**config.mk**
```make
export PLATFORM = asap7
export DESIGN_NAME = load_store_unit_flat
export DESIGN_NICKNAME = d
export VERILOG_FILES = /design/src/rtl/load_store_unit_if.sv /design/src/rtl/load_store_unit.sv /design/src/flat_wrapper.sv
export SDC_FILE = /design/constraint.sdc
export NUM_CORES = 1
export LEC_CHECK = 0
export BUFFER_PORTS_ARGS = -buffer_cell BUFx4_ASAP7_75t_R
export CORE_UTILIZATION = 55
export CORNER = TC
export DETAILED_ROUTE_END_ITERATION = 6
export PLACE_DENSITY = 0.94
export SYNTH_ARGS = -nofsm -noshare
export SYNTH_HDL_FRONTEND = slang
export SYNTH_SLANG_ARGS = --single-unit
```
**constraint.sdc**
```tcl
# times in ps, capacitances in fF
create_clock -name clk -period 320 [get_ports clk]
set_input_delay 64 -clock clk [delete_from_list [all_inputs] [get_ports clk]]
set_output_delay 64 -clock clk [all_outputs]
set_load 5 [all_outputs]
```
**src/rtl/load_store_unit_if.sv**
```systemverilog
// Request/response and memory-port bundle for the load/store unit.
// slave = the load/store unit, master = the requester plus memory.
interface load_store_unit_if;
  localparam int N = 32;

  logic         req_valid;
  logic         req_ready;
  logic         req_we;
  logic [2:0]   req_funct3;
  logic [N-1:0] req_addr;
  logic [N-1:0] req_wdata;
  logic         rsp_valid;
  logic [N-1:0] rsp_rdata;
  logic         rsp_misaligned;
  logic         mem_wr_ena;
  logic [N-1:0] mem_addr;
  logic [N-1:0] mem_din;
  logic [N-1:0] mem_dout;

  modport slave (
    input  req_valid, req_we, req_funct3, req_addr, req_wdata, mem_dout,
    output req_ready, rsp_valid, rsp_rdata, rsp_misaligned,
           mem_wr_ena, mem_addr, mem_din
  );

  modport master (
    output req_valid, req_we, req_funct3, req_addr, req_wdata, mem_dout,
    input  req_ready, rsp_valid, rsp_rdata, rsp_misaligned,
           mem_wr_ena, mem_addr, mem_din
  );
endinterface

```
**src/rtl/load_store_unit.sv**
```systemverilog
// Load/store unit: byte/half/word loads and stores (RISC-V funct3) against a
// word-wide synchronous memory port. Sub-word stores are read-modify-write.
module load_store_unit (
  input  logic              clk,
  input  logic              rstb,
  load_store_unit_if.slave  bus
);

  typedef enum logic [2:0] {IDLE, ACCESS, WAIT, WRITE, RESP} state_t;

  state_t      state;
  state_t      next_state;

  logic        we_q;
  logic [2:0]  funct3_q;
  logic [31:0] addr_q;
  logic [31:0] wdata_q;
  logic        err_q;
  logic [31:0] rdata_q;
  logic [31:0] merge_q;

  logic        accept;
  logic        req_err;
  logic        is_sw;
  logic [7:0]  byte_sel;
  logic [15:0] half_sel;
  logic [31:0] load_val;
  logic [31:0] merge_val;

  assign accept = (state == IDLE) && bus.req_valid;
  assign is_sw  = we_q && (funct3_q == 3'b010);

  // Reject illegal encodings, stores of unsigned widths and misaligned H/W.
  always_comb begin
    req_err = 1'b0;
    case (bus.req_funct3)
      3'b000:  req_err = 1'b0;
      3'b001:  req_err = bus.req_addr[0];
      3'b010:  req_err = |bus.req_addr[1:0];
      3'b100:  req_err = bus.req_we;
      3'b101:  req_err = bus.req_we | bus.req_addr[0];
      default: req_err = 1'b1;
    endcase
  end

  // Pick the addressed byte and half out of the word just read.
  always_comb begin
    byte_sel = bus.mem_dout[7:0];
    case (addr_q[1:0])
      2'd0: byte_sel = bus.mem_dout[7:0];
      2'd1: byte_sel = bus.mem_dout[15:8];
      2'd2: byte_sel = bus.mem_dout[23:16];
      2'd3: byte_sel = bus.mem_dout[31:24];
    endcase
    half_sel = addr_q[1] ? bus.mem_dout[31:16] : bus.mem_dout[15:0];
  end

  // Extend the selected lane according to the load width and signedness.
  always_comb begin
    load_val = bus.mem_dout;
    case (funct3_q)
      3'b000:  load_val = {{24{byte_sel[7]}}, byte_sel};
      3'b100:  load_val = {24'h0, byte_sel};
      3'b001:  load_val = {{16{half_sel[15]}}, half_sel};
      3'b101:  load_val = {16'h0, half_sel};
      default: load_val = bus.mem_dout;
    endcase
  end

  // Splice the store data into the read word for SB/SH.
  always_comb begin
    merge_val = bus.mem_dout;
    if (funct3_q == 3'b000) begin
      case (addr_q[1:0])
        2'd0: merge_val[7:0]   = wdata_q[7:0];
        2'd1: merge_val[15:8]  = wdata_q[7:0];
        2'd2: merge_val[23:16] = wdata_q[7:0];
        2'd3: merge_val[31:24] = wdata_q[7:0];
      endcase
    end else if (addr_q[1]) begin
      merge_val[31:16] = wdata_q[15:0];
    end else begin
      merge_val[15:0] = wdata_q[15:0];
    end
  end

  // State register; reset aborts any in-flight request.
  always_ff @(posedge clk or negedge rstb) begin
    if (!rstb) state <= IDLE;
    else       state <= next_state;
  end

  // Sequencing: error -> RESP, SW -> one write, loads wait one cycle, SB/SH add a write.
  always_comb begin
    next_state = state;
    case (state)
      IDLE:    if (accept) next_state = req_err ? RESP : ACCESS;
      ACCESS:  next_state = is_sw ? RESP : WAIT;
      WAIT:    next_state = we_q ? WRITE : RESP;
      WRITE:   next_state = RESP;
      RESP:    next_state = IDLE;
      default: next_state = IDLE;
    endcase
  end

  // Request latch, load result and merged store word.
  always_ff @(posedge clk or negedge rstb) begin
    if (!rstb) begin
      we_q     <= 1'b0;
      funct3_q <= 3'b000;
      addr_q   <= 32'h0;
      wdata_q  <= 32'h0;
      err_q    <= 1'b0;
      rdata_q  <= 32'h0;
      merge_q  <= 32'h0;
    end else if (accept) begin
      we_q     <= bus.req_we;
      funct3_q <= bus.req_funct3;
      addr_q   <= bus.req_addr;
      wdata_q  <= bus.req_wdata;
      err_q    <= req_err;
      rdata_q  <= 32'h0;
    end else if (state == WAIT) begin
      if (we_q) merge_q <= merge_val;
      else      rdata_q <= load_val;
    end
  end

  // Outputs decoded from state; writes only in ACCESS (SW) or WRITE.
  always_comb begin
    bus.req_ready      = (state == IDLE) && rstb;
    bus.mem_wr_ena     = ((state == ACCESS) && is_sw) || (state == WRITE);
    bus.mem_addr       = {addr_q[31:2], 2'b00};
    bus.mem_din        = (state == ACCESS) ? wdata_q : merge_q;
    bus.rsp_valid      = (state == RESP);
    bus.rsp_misaligned = (state == RESP) && err_q;
    bus.rsp_rdata      = rdata_q;
  end

endmodule

```
**src/flat_wrapper.sv**
```systemverilog
// flat-port wrapper written by rule: the top's interface ports become plain ports
module load_store_unit_flat 
  (clk, rstb, bus_req_valid, bus_req_we, bus_req_funct3, bus_req_addr, bus_req_wdata, bus_mem_dout, bus_req_ready, bus_rsp_valid, bus_rsp_rdata, bus_rsp_misaligned, bus_mem_wr_ena, bus_mem_addr, bus_mem_din);
  load_store_unit_if bus_i ();
  input  logic clk;
  input  logic rstb;
  input wire logic [$bits(bus_i.req_valid)-1:0] bus_req_valid;
  input wire logic [$bits(bus_i.req_we)-1:0] bus_req_we;
  input wire logic [$bits(bus_i.req_funct3)-1:0] bus_req_funct3;
  input wire logic [$bits(bus_i.req_addr)-1:0] bus_req_addr;
  input wire logic [$bits(bus_i.req_wdata)-1:0] bus_req_wdata;
  input wire logic [$bits(bus_i.mem_dout)-1:0] bus_mem_dout;
  output wire logic [$bits(bus_i.req_ready)-1:0] bus_req_ready;
  output wire logic [$bits(bus_i.rsp_valid)-1:0] bus_rsp_valid;
  output wire logic [$bits(bus_i.rsp_rdata)-1:0] bus_rsp_rdata;
  output wire logic [$bits(bus_i.rsp_misaligned)-1:0] bus_rsp_misaligned;
  output wire logic [$bits(bus_i.mem_wr_ena)-1:0] bus_mem_wr_ena;
  output wire logic [$bits(bus_i.mem_addr)-1:0] bus_mem_addr;
  output wire logic [$bits(bus_i.mem_din)-1:0] bus_mem_din;
  assign bus_i.req_valid = bus_req_valid;
  assign bus_i.req_we = bus_req_we;
  assign bus_i.req_funct3 = bus_req_funct3;
  assign bus_i.req_addr = bus_req_addr;
  assign bus_i.req_wdata = bus_req_wdata;
  assign bus_i.mem_dout = bus_mem_dout;
  assign bus_req_ready = bus_i.req_ready;
  assign bus_rsp_valid = bus_i.rsp_valid;
  assign bus_rsp_rdata = bus_i.rsp_rdata;
  assign bus_rsp_misaligned = bus_i.rsp_misaligned;
  assign bus_mem_wr_ena = bus_i.mem_wr_ena;
  assign bus_mem_addr = bus_i.mem_addr;
  assign bus_mem_din = bus_i.mem_din;
  load_store_unit u_core (.clk(clk), .rstb(rstb), .bus(bus_i));
endmodule
```
### Word level (Yosys, flattened, before mapping)

Cells that the tools add are included.

* word-level logic and storage cells: 61
* register bits after elaboration: 136

* mux-type cells: 20
* reduce and logical (&&, ||, !) cells: 14
* equality and inequality tests: 17
* bitwise gates (word level): 2

Operators by type and width (count)
* 32-bit two-way mux: 5
* 32-bit one-hot mux with 4 select lines: 1
* 16-bit two-way mux: 3
* 8-bit two-way mux: 4
* 8-bit one-hot mux with 4 select lines: 1
* 3-bit equality test, second input constant: 5
* 3-bit by 2-bit equality test with 1-bit output, second input constant: 4
* 3-bit two-way mux: 4
* 3-bit one-hot mux with 4 select lines: 1
* 3-bit by 1-bit equality test with 1-bit output, second input constant: 3
* 3-bit zero test: 3
* 1-bit logical AND: 5
* 1-bit one-hot mux with 5 select lines: 1
* 2-bit equality test, second input constant: 2
* 3-bit AND reduction: 1
* 2-bit by 1-bit equality test with 1-bit output, second input constant: 1
* 2-bit zero test: 1
* 2-bit by 1-bit != test with 1-bit output, second input constant: 1
* 2-bit != test, second input constant: 1
* 2-bit AND reduction: 1
* 2-bit nonzero test: 1
* 2-bit OR reduction: 1
* 1-bit logical OR: 1
* 1-bit inverter: 1
* 1-bit OR: 1

### Longest topological paths before layout

Gate-level depths: netlist (run 1).

* depth in word-level cells: 6
* gate-level depth with buffers: 8
* depth with buffers taken out: 5

### Worst setup path after synthesis (run 1)

Ideal clock, no wire load.

* path type: register to output
* from: register u_core.state[1]
* to: output port bus_mem_din[10]
* path slack: 33.5 ps
* cell stages (with the launch flop): 6
* buffers on the path: 2
* arrival: 222.5 ps
* path through: DFFASRHQNx1 > INVx1 > OR3x1 > BUFx2 > BUFx2 > AOI21x1

* word-level cells in the longest chain between the ends: 2

RTL lines
* start: declaration: RTL line load_store_unit.sv:11 `state_t state;`
* start signal: assignment: RTL line load_store_unit.sv:90 `else state <= next_state;`
* 3-bit by 1-bit equality test with 1-bit output: RTL line load_store_unit.sv:134 `bus.mem_din = (state == ACCESS) ? wdata_q : merge_q;`
* 32-bit two-way mux: RTL line load_store_unit.sv:134
* end: declaration: RTL line flat_wrapper.sv:19 `output wire logic [$bits(bus_i.mem_din)-1:0] bus_mem_din;`

No other way between the ends.

### Worst setup path in the final report (run 1)

* from: register u_core.state[1]
* to: output port bus_mem_din[5]

Same word-level chain as after synthesis.

==> flow_metrics.tcl, run 1 <==
set metrics [dict create \
    fin_nets 1211 \
    violations "negative setup slack" \
    hold_buffers 0 \
    tightestPinTransition_ps 258 \
    max_stage_delay_ps 77 \
    routedWlPerCell_um 2.29 \
    async_flop_share_pct 100 \
    grt_pass1_wl_um 4250 \
    cts.sinks 136 \
    clk_pin_slew_ps 16 \
    gp_congestion 0.606 \
    drive_above_1_share_pct 37.6 \
    path_cells "INVx2 > OR3x2 > BUFx6f > AOI21x1 > BUFx6f" \
    crit_top_cell "BUFx6f" \
    core_region_area_um2 198 \
    cap_viol_max_count 0 \
    ys_types 33 \
    die_height_um 16.2 \
    finalCriticalPeriod_ps 367 \
    p_seq_share_pct 28.2 \
    yosysWarningCount 1 \
    first_pass_iters 4 \
    switching_share_pct 42.2 \
    startpoint_type "flip-flop" \
    io_pins 203 \
    setup_viol 37 \
    antenna_left 0 \
    p_leak_nw 116 \
    start_util_pct 55.8 \
    drt_iter0_markers 266 \
    clock-skew-final_ps 5.82 \
    synth_seq_area_share_pct 46.7 \
    die_area_um2 261 \
    p_sw_mw 1.51 \
    wirelength_um 2810 \
    timing.fmax_mhz 2730 \
    rows 52 \
    clk_latency_ps 84 \
    clockPowerShare_pct 14.2 \
    rsz0062_at_grt "yes" \
    hold_class "in -> async" \
    hpwlAfterDp_um 1990 \
    io_buffers 200 \
    fp.dieW_um 16.2 \
    combPwrFrac_pct 57.6 \
    area_delta_synth_final_pct 32.4 \
    synth-seq-cells 136 \
    reg2reg_depth 6 \
    antenna_cells 0 \
    cts_buffer_depth 2 \
    syn_area_um2 110 \
    cts_tree "done" \
    cp_data_arrival_time_ps 303 \
    grt_max_degree 73 \
    via_per_inst 7.15 \
    powerDensity_nw_per_um2 24500 \
    overflow 0 \
    crit_slowest_cell "DFFASRHQNx1" \
    cts_max_level 4 \
    grt_pass1_vias 7991 \
    cts-root-buf "BUFx4" \
    finalHoldViolations 0 \
    crit_type "reg -> out" \
    cts-buffers-inserted 17 \
    power.total_mw 3.58 \
    period_share_pct 115 \
    synthFlopType "DFFASRHQNx1" \
    report.final.slew_viol_count 0 \
    grtUsageTotal_pct 12.8 \
    required_ps 256 \
    worst_hold_slack_ps 5.35 \
    status "finished with violations" \
    vias 8759 \
    cp-end-kind "output pin" \
    drc 0 \
    p_int_mw 2.07 \
    relSlewSlack_pct 19.5 \
    setup_tns_ps -1420 \
    timing.final.ws_setup_ps -46.6 \
    crit_fanout 6 \
    vdd_drop_max_v 0.00787 \
    synth_cells 795 \
    syn_area_per_cell_um2 0.139 \
]
-- flip-flops by register name, indices dropped and copies added, names as in the netlist --
name,flops
u_core.bus.rsp_rdata,32
u_core.addr_q,32
u_core.funct3_q,3
u_core.wdata_q,32
u_core.merge_q,32
u_core.state,3
u_core.we_q,1
u_core.err_q,1
-- power groups by stage --
stage	clock network, mW	registers, mW	logic (mW)
after floorplan	0	0.976	1.47
after CTS	0.507	0.998	1.99
after global placement	0	1.01	1.84
after global routing	0.522	1.02	2.13
after detailed placement	0	1.01	1.86
final	0.508	1.01	2.06
-- worst paths after layout --
path	startpoint	to	slack, ps
worst max-delay path	u_core.state[1]$_DFFE_PN0P_	bus_mem_din[5]	-47
worst min-delay path	rstb	u_core.wdata_q[3]$_DFFE_PN0P_	5
worst max register to register	u_core.state[1]$_DFFE_PN0P_	u_core.wdata_q[4]$_DFFE_PN0P_	-0.7
worst min register to register	u_core.bus.rsp_rdata[18]$_DFFE_PN0P_	u_core.bus.rsp_rdata[18]$_DFFE_PN0P_	57
max in group asynchronous	rstb	u_core.addr_q[18]$_DFFE_PN0P_	212
min in group clk	bus_req_wdata[3]	u_core.wdata_q[3]$_DFFE_PN0P_	7
-- layer usage --
metal | vias to the layer above | track usage (%) | routed length (µm)
M7 | - | 0 | 0
M6 | 0 | 0 | 0
M5 | 0 | 6.35 | 218
M4 | 179 | 4.03 | 360
M3 | 775 | 25.5 | 1380
M2 | 4655 | 27.1 | 843
M1 | 3150 | - | -
-- layout by cell type, fill, tap and decap left out, types with 19 or more instances in the layout --
| master | count |
|---|---|
| BUFx4 | 166 |
| DFFASRHQNx1 | 136 |
| TIEHIx1 | 136 |
| AO21x1 | 119 |
| INVx1 | 96 |
| OA21x2 | 51 |
| BUFx6f | 43 |
| AOI21x1 | 40 |
| AND2x2 | 38 |
| AND3x1 | 38 |
| BUFx3 | 33 |
| NOR2x1 | 31 |
| OA211x2 | 26 |
| OAI22x1 | 25 |
| NAND2x1 | 23 |
| BUFx10 | 20 |
| AO22x1 | 19 |
-- layout make-up --
class / instances / area (µm²)
tie cells: 138 / 6.04
clock buffers: 21 / 4.16
clock inverters: 11 / 1.43
repair buffers: 246 / 27.0
fillers: 885 / 51.8
well taps: 104 / 3.03
flip-flops and latches: 136 / 51.6
inverters: 100 / 4.45
multi-input cells: 469 / 48.4
-- synth_stat cells (all sizes together), types with 3 or more instances --
cell type | count | area share, %
OAI22 | 25 | 3.3
AO21 | 119 | 9.4
INV | 100 | 4.0
AO221 | 9 | 1.2
AOI21 | 40 | 4.2
OR2 | 6 | 0.48
NOR2 | 33 | 2.6
OAI21 | 17 | 1.8
DFFASRHQN | 136 | 47
AND2 | 40 | 3.2
AND3 | 41 | 3.4
OA211 | 26 | 2.7
AO22 | 19 | 2.3
BUF | 88 | 6.1
NAND2 | 32 | 2.6
OR3 | 3 | 0.24
OR4 | 3 | 0.29
OA21 | 51 | 4.7
-- cells by family (layout without fill, tap and decap cells) --
family / after synthesis / in the layout / share of synthesized area [%]
DFF: 136 / 136 / 46.7
other: 2 / 138 / 0.0793
AOI/OAI and AO/OA: 309 / 309 / 30.1
and+or+nand+nor: 160 / 160 / 13.0
buffers and inverters: 188 / 378 / 10.1
-- worst max-delay path: cells and delay by family, from the launching register on --
kind	cells	cell delay, ps
flops	1	77
buf+inv	3	70
simple gates	1	52
compound gates	1	17
-- stage by stage --
stage	cell area, µm²	util (%)	instances	setup slack [ps]
after CTS	144	72.8	1220	-43.1
final	146	73.8	1225	-46.6
after floorplan	116	-	931	33.5
after global routing	146	73.8	1225	-56.3
after global placement	135	68.5	1171	31.6
after detailed placement	135	68.5	1171	24.8
-- what timing repair did --
item | 4_1_cts | 5_1_grt
pin swaps | 4 | 2
setup buffers | 12 | 5
cloned | 5 | 0
gates resized for setup | 70 | 35
endpoints found under the setup margin | 35 | 55
No activity file was read; power rests on OpenSTA's default activity.
==> inputs of run 2 (changes only) <==
- ABC_AREA: default -> 1
- CORE_UTILIZATION: 55 -> 57
- PLACE_DENSITY: 0.94 -> 0.95
==> run 2 against run 1 <==
The flow still finishes with violations (negative setup slack). Combinational power grew 16%. Sequential share of layout area is 3.2 points lower. Area after synthesis grew 14%. Synthesized cell count grew 23%. Worst hold slack worse by 1.3 ps. Critical path type unchanged. Critical endpoint is now bus_mem_din[24]. Highest routed layer unchanged.
==> flow_metrics.tcl, run 2 <==
set metrics [dict create \
    cap_viol_max_count 0 \
    cp.depth 6 \
    grt_pass1_vias 9169 \
    syn_area_um2 126 \
    setup_tns_ps -1319 \
    netlist.area_leader.share_pct 41.0 \
    crit_slowest_cell "DFFASRHQNx1" \
    synth_common_cells "AO21x1, DFFASRHQNx1, INVx1" \
    async_flop_share_pct 100 \
    fp.dieW_um 16.8 \
    io_pins 203 \
    cp-end-kind "output pin" \
    power.total_mw 3.88 \
    finalHoldViolations 0 \
    fin_nets 1391 \
    overflow 0 \
    crit_type "reg -> out" \
    clk_latency_ps 88 \
    finalCriticalPeriod_ps 366 \
    num-fill-cells 932 \
    relSlewSlack_pct 28.6 \
    wirelength_um 3100 \
    cts_buffer_depth 2 \
    status "finished with violations" \
    first_pass_iters 4 \
    rows 54 \
    timing.fmax_mhz 2730 \
    cts.sinks 136 \
    p_leak_nw 126 \
    synth-seq-cells 136 \
    powerDensity_nw_per_um2 24100 \
    gp_congestion 0.581 \
    drive_above_1_share_pct 30.3 \
    violations "negative setup slack" \
    yosysMostFrequentCell "AO21x1" \
    vias 9956 \
    die_area_um2 284 \
    path_cells "AND3x4 > BUFx6f > BUFx16f > NAND2x1 > OA21x2 > BUFx6f" \
    crit_fanout 8 \
    synthFlopType "DFFASRHQNx1" \
    cts_tree "done" \
    routedWlPerCell_um 2.20 \
    via_per_inst 7.07 \
    tightestPinTransition_ps 228 \
    final_common_cell "BUFx4" \
    cp_data_arrival_time_ps 302 \
    wl_m4_um 521 \
    syn_area_per_cell_um2 0.128 \
    synth_seq_area_share_pct 41.0 \
    post-place-ws_ps 27.7 \
    vdd_drop_max_v 0.00890 \
    critical-path-top-delay-family "buffers and inverters" \
    core_region_area_um2 216 \
    cts_max_level 4 \
    report.final.slew_viol_count 0 \
    drc 0 \
    hold_depth 2 \
    io_buffers 200 \
    cts-root-buf "BUFx4" \
    yosysTopAreaCell "DFFASRHQNx1" \
    required_ps 256 \
    reg2reg_depth 6 \
    wl_m2_um 936 \
    antenna_left 0 \
    grt_pass1_wl_um 4800 \
    worst_hold_slack_ps 4.08 \
    rsz0062_at_grt "yes" \
    clk_pin_slew_ps 17 \
    synth_cells 978 \
    cts-buffers-inserted 17 \
    path_buf_inv 3 \
    clock-skew-final_ps 9.30 \
    hold_class "in -> reg" \
    max_stage_delay_ps 65 \
    hpwlAfterDp_um 2210 \
    wl_m3_um 1510 \
    die_height_um 16.8 \
    crit_top_cell "BUFx6f" \
    startpoint_type "flip-flop" \
    ys_types 26 \
    synthTopCellsByArea "DFFASRHQNx1, AO21x1, NAND2x1" \
    start_util_pct 58.2 \
    timing.final.ws_setup_ps -46.1 \
    yosysWarningCount 1 \
    setup_viol 34 \
    drt_iter0_markers 288 \
    final_core_utilization_pct 74.6 \
    area_delta_synth_final_pct 28.1 \
    antenna_cells 0 \
    period_share_pct 114 \
    layout_common_cells "BUFx4, AO21x1, DFFASRHQNx1, TIEHIx1, INVx1" \
    grt_max_degree 72 \
    grtUsageTotal_pct 13.3 \
]
[run 2: logic make-up after synthesis]
| kind of cell | share of synthesized area (%) |
|---|---|
| other cells | 0.0696 |
| buf+inv | 11.4 |
| simple gates | 21.2 |
| compound gates | 26.3 |
| flops | 41.0 |
[run 2: worst paths after layout]
path | startpoint | end | slack [ps]
min | bus_req_wdata[27] | u_core.wdata_q[27]$_DFFE_PN0P_ | 4
max reg2reg | u_core.state[2]$_DFFE_PN0P_ | u_core.addr_q[25]$_DFFE_PN0P_ | 20
max | u_core.state[2]$_DFFE_PN0P_ | bus_mem_din[24] | -46
min reg2reg | u_core.bus.rsp_rdata[14]$_DFFE_PN0P_ | u_core.bus.rsp_rdata[14]$_DFFE_PN0P_ | 56
min in group asynchronous | rstb | u_core.bus.rsp_rdata[31]$_DFFE_PN0P_ | 41
max in group asynchronous | rstb | u_core.bus.rsp_rdata[11]$_DFFE_PN0P_ | 223
[run 2: metal layers]
layer | vias up | global-route usage [%] | share of wire (%)
M1 | 3638 | - | -
M2 | 5245 | 29.5 | 30
M3 | 948 | 26.5 | 49
M4 | 125 | 5.61 | 17
M5 | 0 | 3.85 | 4.2
M6 | 0 | 0 | 0
M7 | - | 0 | 0
[run 2: area by class of cell]
type                            count  area, µm²  share of cell area (%)
Timing Repair Buffer              255       28.2                    17.6
Sequential cell                   136       51.6                    32.0
Multi-Input combinational cell    605       60.5                    37.6
Inverter                          135       6.07                    3.77
Clock buffer                       21       4.10                    2.55
Tie cell                          138       6.04                    3.75
Tap cell                          108       3.15                    1.96
Clock inverter                     11       1.27                   0.788
[run 2: where the power goes]
part | total (mW) | switching [mW] | leakage [nW] | internal (mW)
combinational | 2.38 | 1.34 | 96.0 | 1.04
sequential | 0.995 | 0.172 | 22.8 | 0.823
clock | 0.505 | 0.224 | 7.35 | 0.281
total | 3.88 | 1.74 | 126 | 2.14
[run 2: repair_timing]
item	CTS	global route
gates resized for setup	65	3
setup endpoints to repair	35	36
hold buffers	0	3
setup buffers	15	3
endpoints found under the hold margin	0	3
gates cloned	6	0
pin swaps	5	3
[run 2: per-stage QoR]
step | area (µm²) | std cells
after floorplan | 132 | 1114
after global placement | 150 | 1351
after detailed placement | 150 | 1351
after CTS | 160 | 1404
after global routing | 161 | 1409
final | 161 | 1409
==> inputs of run 3 (changes only) <==
==> constraint.sdc (replaced) <==
# times in ps, capacitances in fF
create_clock -name clk -period 320 [get_ports clk]
set_input_delay 0 -clock clk [delete_from_list [all_inputs] [get_ports clk]]
set_output_delay 0 -clock clk [all_outputs]
set_load 5 [all_outputs]
==> run 3 against run 2 <==
Non-clock buffer count increased by 298. The run still ends with negative setup slack unresolved. Routed wire length grew 38%. Worst setup slack improved by 42 ps. Critical path type unchanged. Register-to-register slack worse by 9.6 ps. Critical endpoint is now bus_mem_din[17]. Highest routed layer is now M7. Maximum frequency is 13% higher. Clock-buffer cell count is 3 lower. Largest power group unchanged. Flip-flop and latch count stayed put. Critical path depth shrank 1. Cell count is 21% higher. Die area unchanged. Clock power shrank 0.8%. First-iteration DRC count up 19%.
==> flow_metrics.tcl, run 3 (synthesized netlist as in run 2, its figures left out) <==
set metrics [dict create \
    status "finished with violations" \
    violations "negative setup slack" \
    p_seq_share_pct 25.1 \
    r2r_start "u_core.state[0]$_DFFE_PN0P_" \
    powerDensity_nw_per_um2 22400 \
    reg2reg_setup_slack_ps 10 \
    gp_congestion 0.586 \
    final_cells 1707 \
    cts-root-buf "BUFx4" \
    cap_viol_max_count 0 \
    hold_class "in -> async" \
    period_share_pct 101 \
    crit_fanout 16 \
    path_cells "AND3x4 > BUFx4f > NAND2x1 > OA21x2 > BUFx4" \
    drc 0 \
    final_common_cell "BUFx2" \
    clock-skew-final_ps 7.34 \
    rows 54 \
    post-place-ws_ps 29.2 \
    required_ps 320 \
    finalCriticalPeriod_ps 324 \
    cts_buffer_depth 2 \
    grtUsageTotal_pct 16.6 \
    tightestPinTransition_ps 149 \
    num-fill-cells 684 \
    rsz0062_at_grt "yes" \
    p_int_mw 2.16 \
    die_height_um 16.8 \
    fin_nets 1689 \
    critical-path-top-delay-family "flip-flops" \
    finalHoldViolations 0 \
    placed_cells 1347 \
    combPwrFrac_pct 62.5 \
    cts_max_level 4 \
    startpoint_type "flip-flop" \
    antenna_cells 0 \
    area_delta_synth_final_pct 43.4 \
    die_area_um2 284 \
    cp-end-kind "output pin" \
    clk_latency_ps 87 \
    grt_pass1_vias 11228 \
    first_pass_iters 4 \
    power.total_mw 4.03 \
    p_sw_mw 1.88 \
    timing.fmax_mhz 3090 \
    hpwlAfterDp_um 2200 \
    fp.dieW_um 16.8 \
    layout_common_cells "BUFx2, BUFx4, AO21x1" \
    max_stage_delay_ps 80 \
    cp_data_arrival_time_ps 324 \
    start_util_pct 58.2 \
    regToRegEndpoint "u_core.wdata_q[17]$_DFFE_PN0P_" \
    final_core_utilization_pct 83.5 \
    cts_tree "done" \
    report.final.slew_viol_count 0 \
    p_leak_nw 142 \
    vias 12359 \
    via_per_inst 7.24 \
    clockPowerShare_pct 12.4 \
    io_buffers 200 \
    drive_above_1_share_pct 42.9 \
    routedWlPerCell_um 2.51 \
    worst_hold_slack_ps 0.272 \
    switching_share_pct 46.6 \
    grt_pass1_wl_um 5940 \
    reg2reg_depth 7 \
    relSlewSlack_pct 53.4 \
    cts-buffers-inserted 17 \
    cts.sinks 136 \
    core_region_area_um2 216 \
    overflow 0 \
    io_pins 203 \
    path_buf_inv 2 \
    crit_slowest_cell "DFFASRHQNx1" \
    vdd_drop_max_v 0.00798 \
    crit_type "reg -> out" \
    grt_max_degree 62 \
    antenna_left 0 \
    setup_viol 7 \
    timing.final.ws_setup_ps -3.77 \
    drt_iter0_markers 344 \
    wirelength_um 4280 \
    clk_pin_slew_ps 18 \
]
## run 3: cell types whose count changed in the layout (fill, tap and decap cells not counted), sizes merged
cell     previous run  this run
INV               145       147
BUF               276       571
CKINVDC             1         2
## run 3: stage by stage
| stage | cell area [µm²] | TNS [ps] |
|---|---|---|
| floorplan | 132 | 0 |
| CTS | 176 | -0.0696 |
| finish | 180 | -9.40 |
| detailed placement | 150 | 0 |
| global placement | 150 | 0 |
| global route | 180 | -158 |
## run 3: power by group through the flow
stage	registers, mW	clock network [mW]	logic (mW)
5_1_grt	1.02	0.513	2.58
3_3_place_gp	0.999	0	2.16
2_1_floorplan	0.963	0	1.80
6_report	1.01	0.501	2.52
4_1_cts	0.992	0.494	2.37
3_5_place_dp	1.01	0	2.18
## run 3: routing by layer
layer | routed length [µm] | part of all wire (%) | global-route usage (%)
M7 | 7 | 0.16 | 0
M6 | 3 | 0.070 | 0
M5 | 294 | 6.9 | 6.34
M4 | 667 | 16 | 5.36
M3 | 2240 | 52 | 36.5
M2 | 1070 | 25 | 32.5
## run 3: tightest hold or removal path: stages
cell and delay, ps:
BUFx2 13, BUFx2 15, BUFx2 15, BUFx4 25, BUFx3 56
## run 3: worst max-delay path by stage
stage / slack [ps] / endpoint / depth (start not counted) / start
after floorplan: 65 / u_core.bus.rsp_rdata[19]$_DFFE_PN0P_ / 8 / u_core.funct3_q[0]$_DFFE_PN0P_
after global placement: 34 / u_core.bus.rsp_rdata[24]$_DFFE_PN0P_ / 7 / u_core.addr_q[1]$_DFFE_PN0P_
after detailed placement: 29 / u_core.bus.rsp_rdata[23]$_DFFE_PN0P_ / 7 / u_core.addr_q[1]$_DFFE_PN0P_
after CTS: -0.07 / bus_mem_din[14] / 6 / u_core.state[0]$_DFFE_PN0P_
after global routing: -12 / bus_mem_din[17] / 5 / u_core.state[1]$_DFFE_PN0P_
final: -4 / bus_mem_din[17] / 5 / u_core.state[1]$_DFFE_PN0P_
## run 3: timing repair
item,CTS,global route
pin swaps,0,1
resized for setup,8,26
endpoints found under the hold margin,244,41
setup buffers,2,3
cloned,2,1
hold buffers,277,43
setup endpoints to repair,33,34
## run 3: final cells by class
class                   instances  area [µm²]  share of cell area (%)
well taps                     108        3.15                    1.75
repair buffers                553        47.9                    26.6
clock buffers                  18        3.54                    1.97
flip-flops and latches        136        51.6                    28.6
multi-input cells             605        60.2                    33.4
clock inverters                14        1.85                    1.03
inverters                     135        6.04                    3.35
tie cells                     138        6.04                    3.35
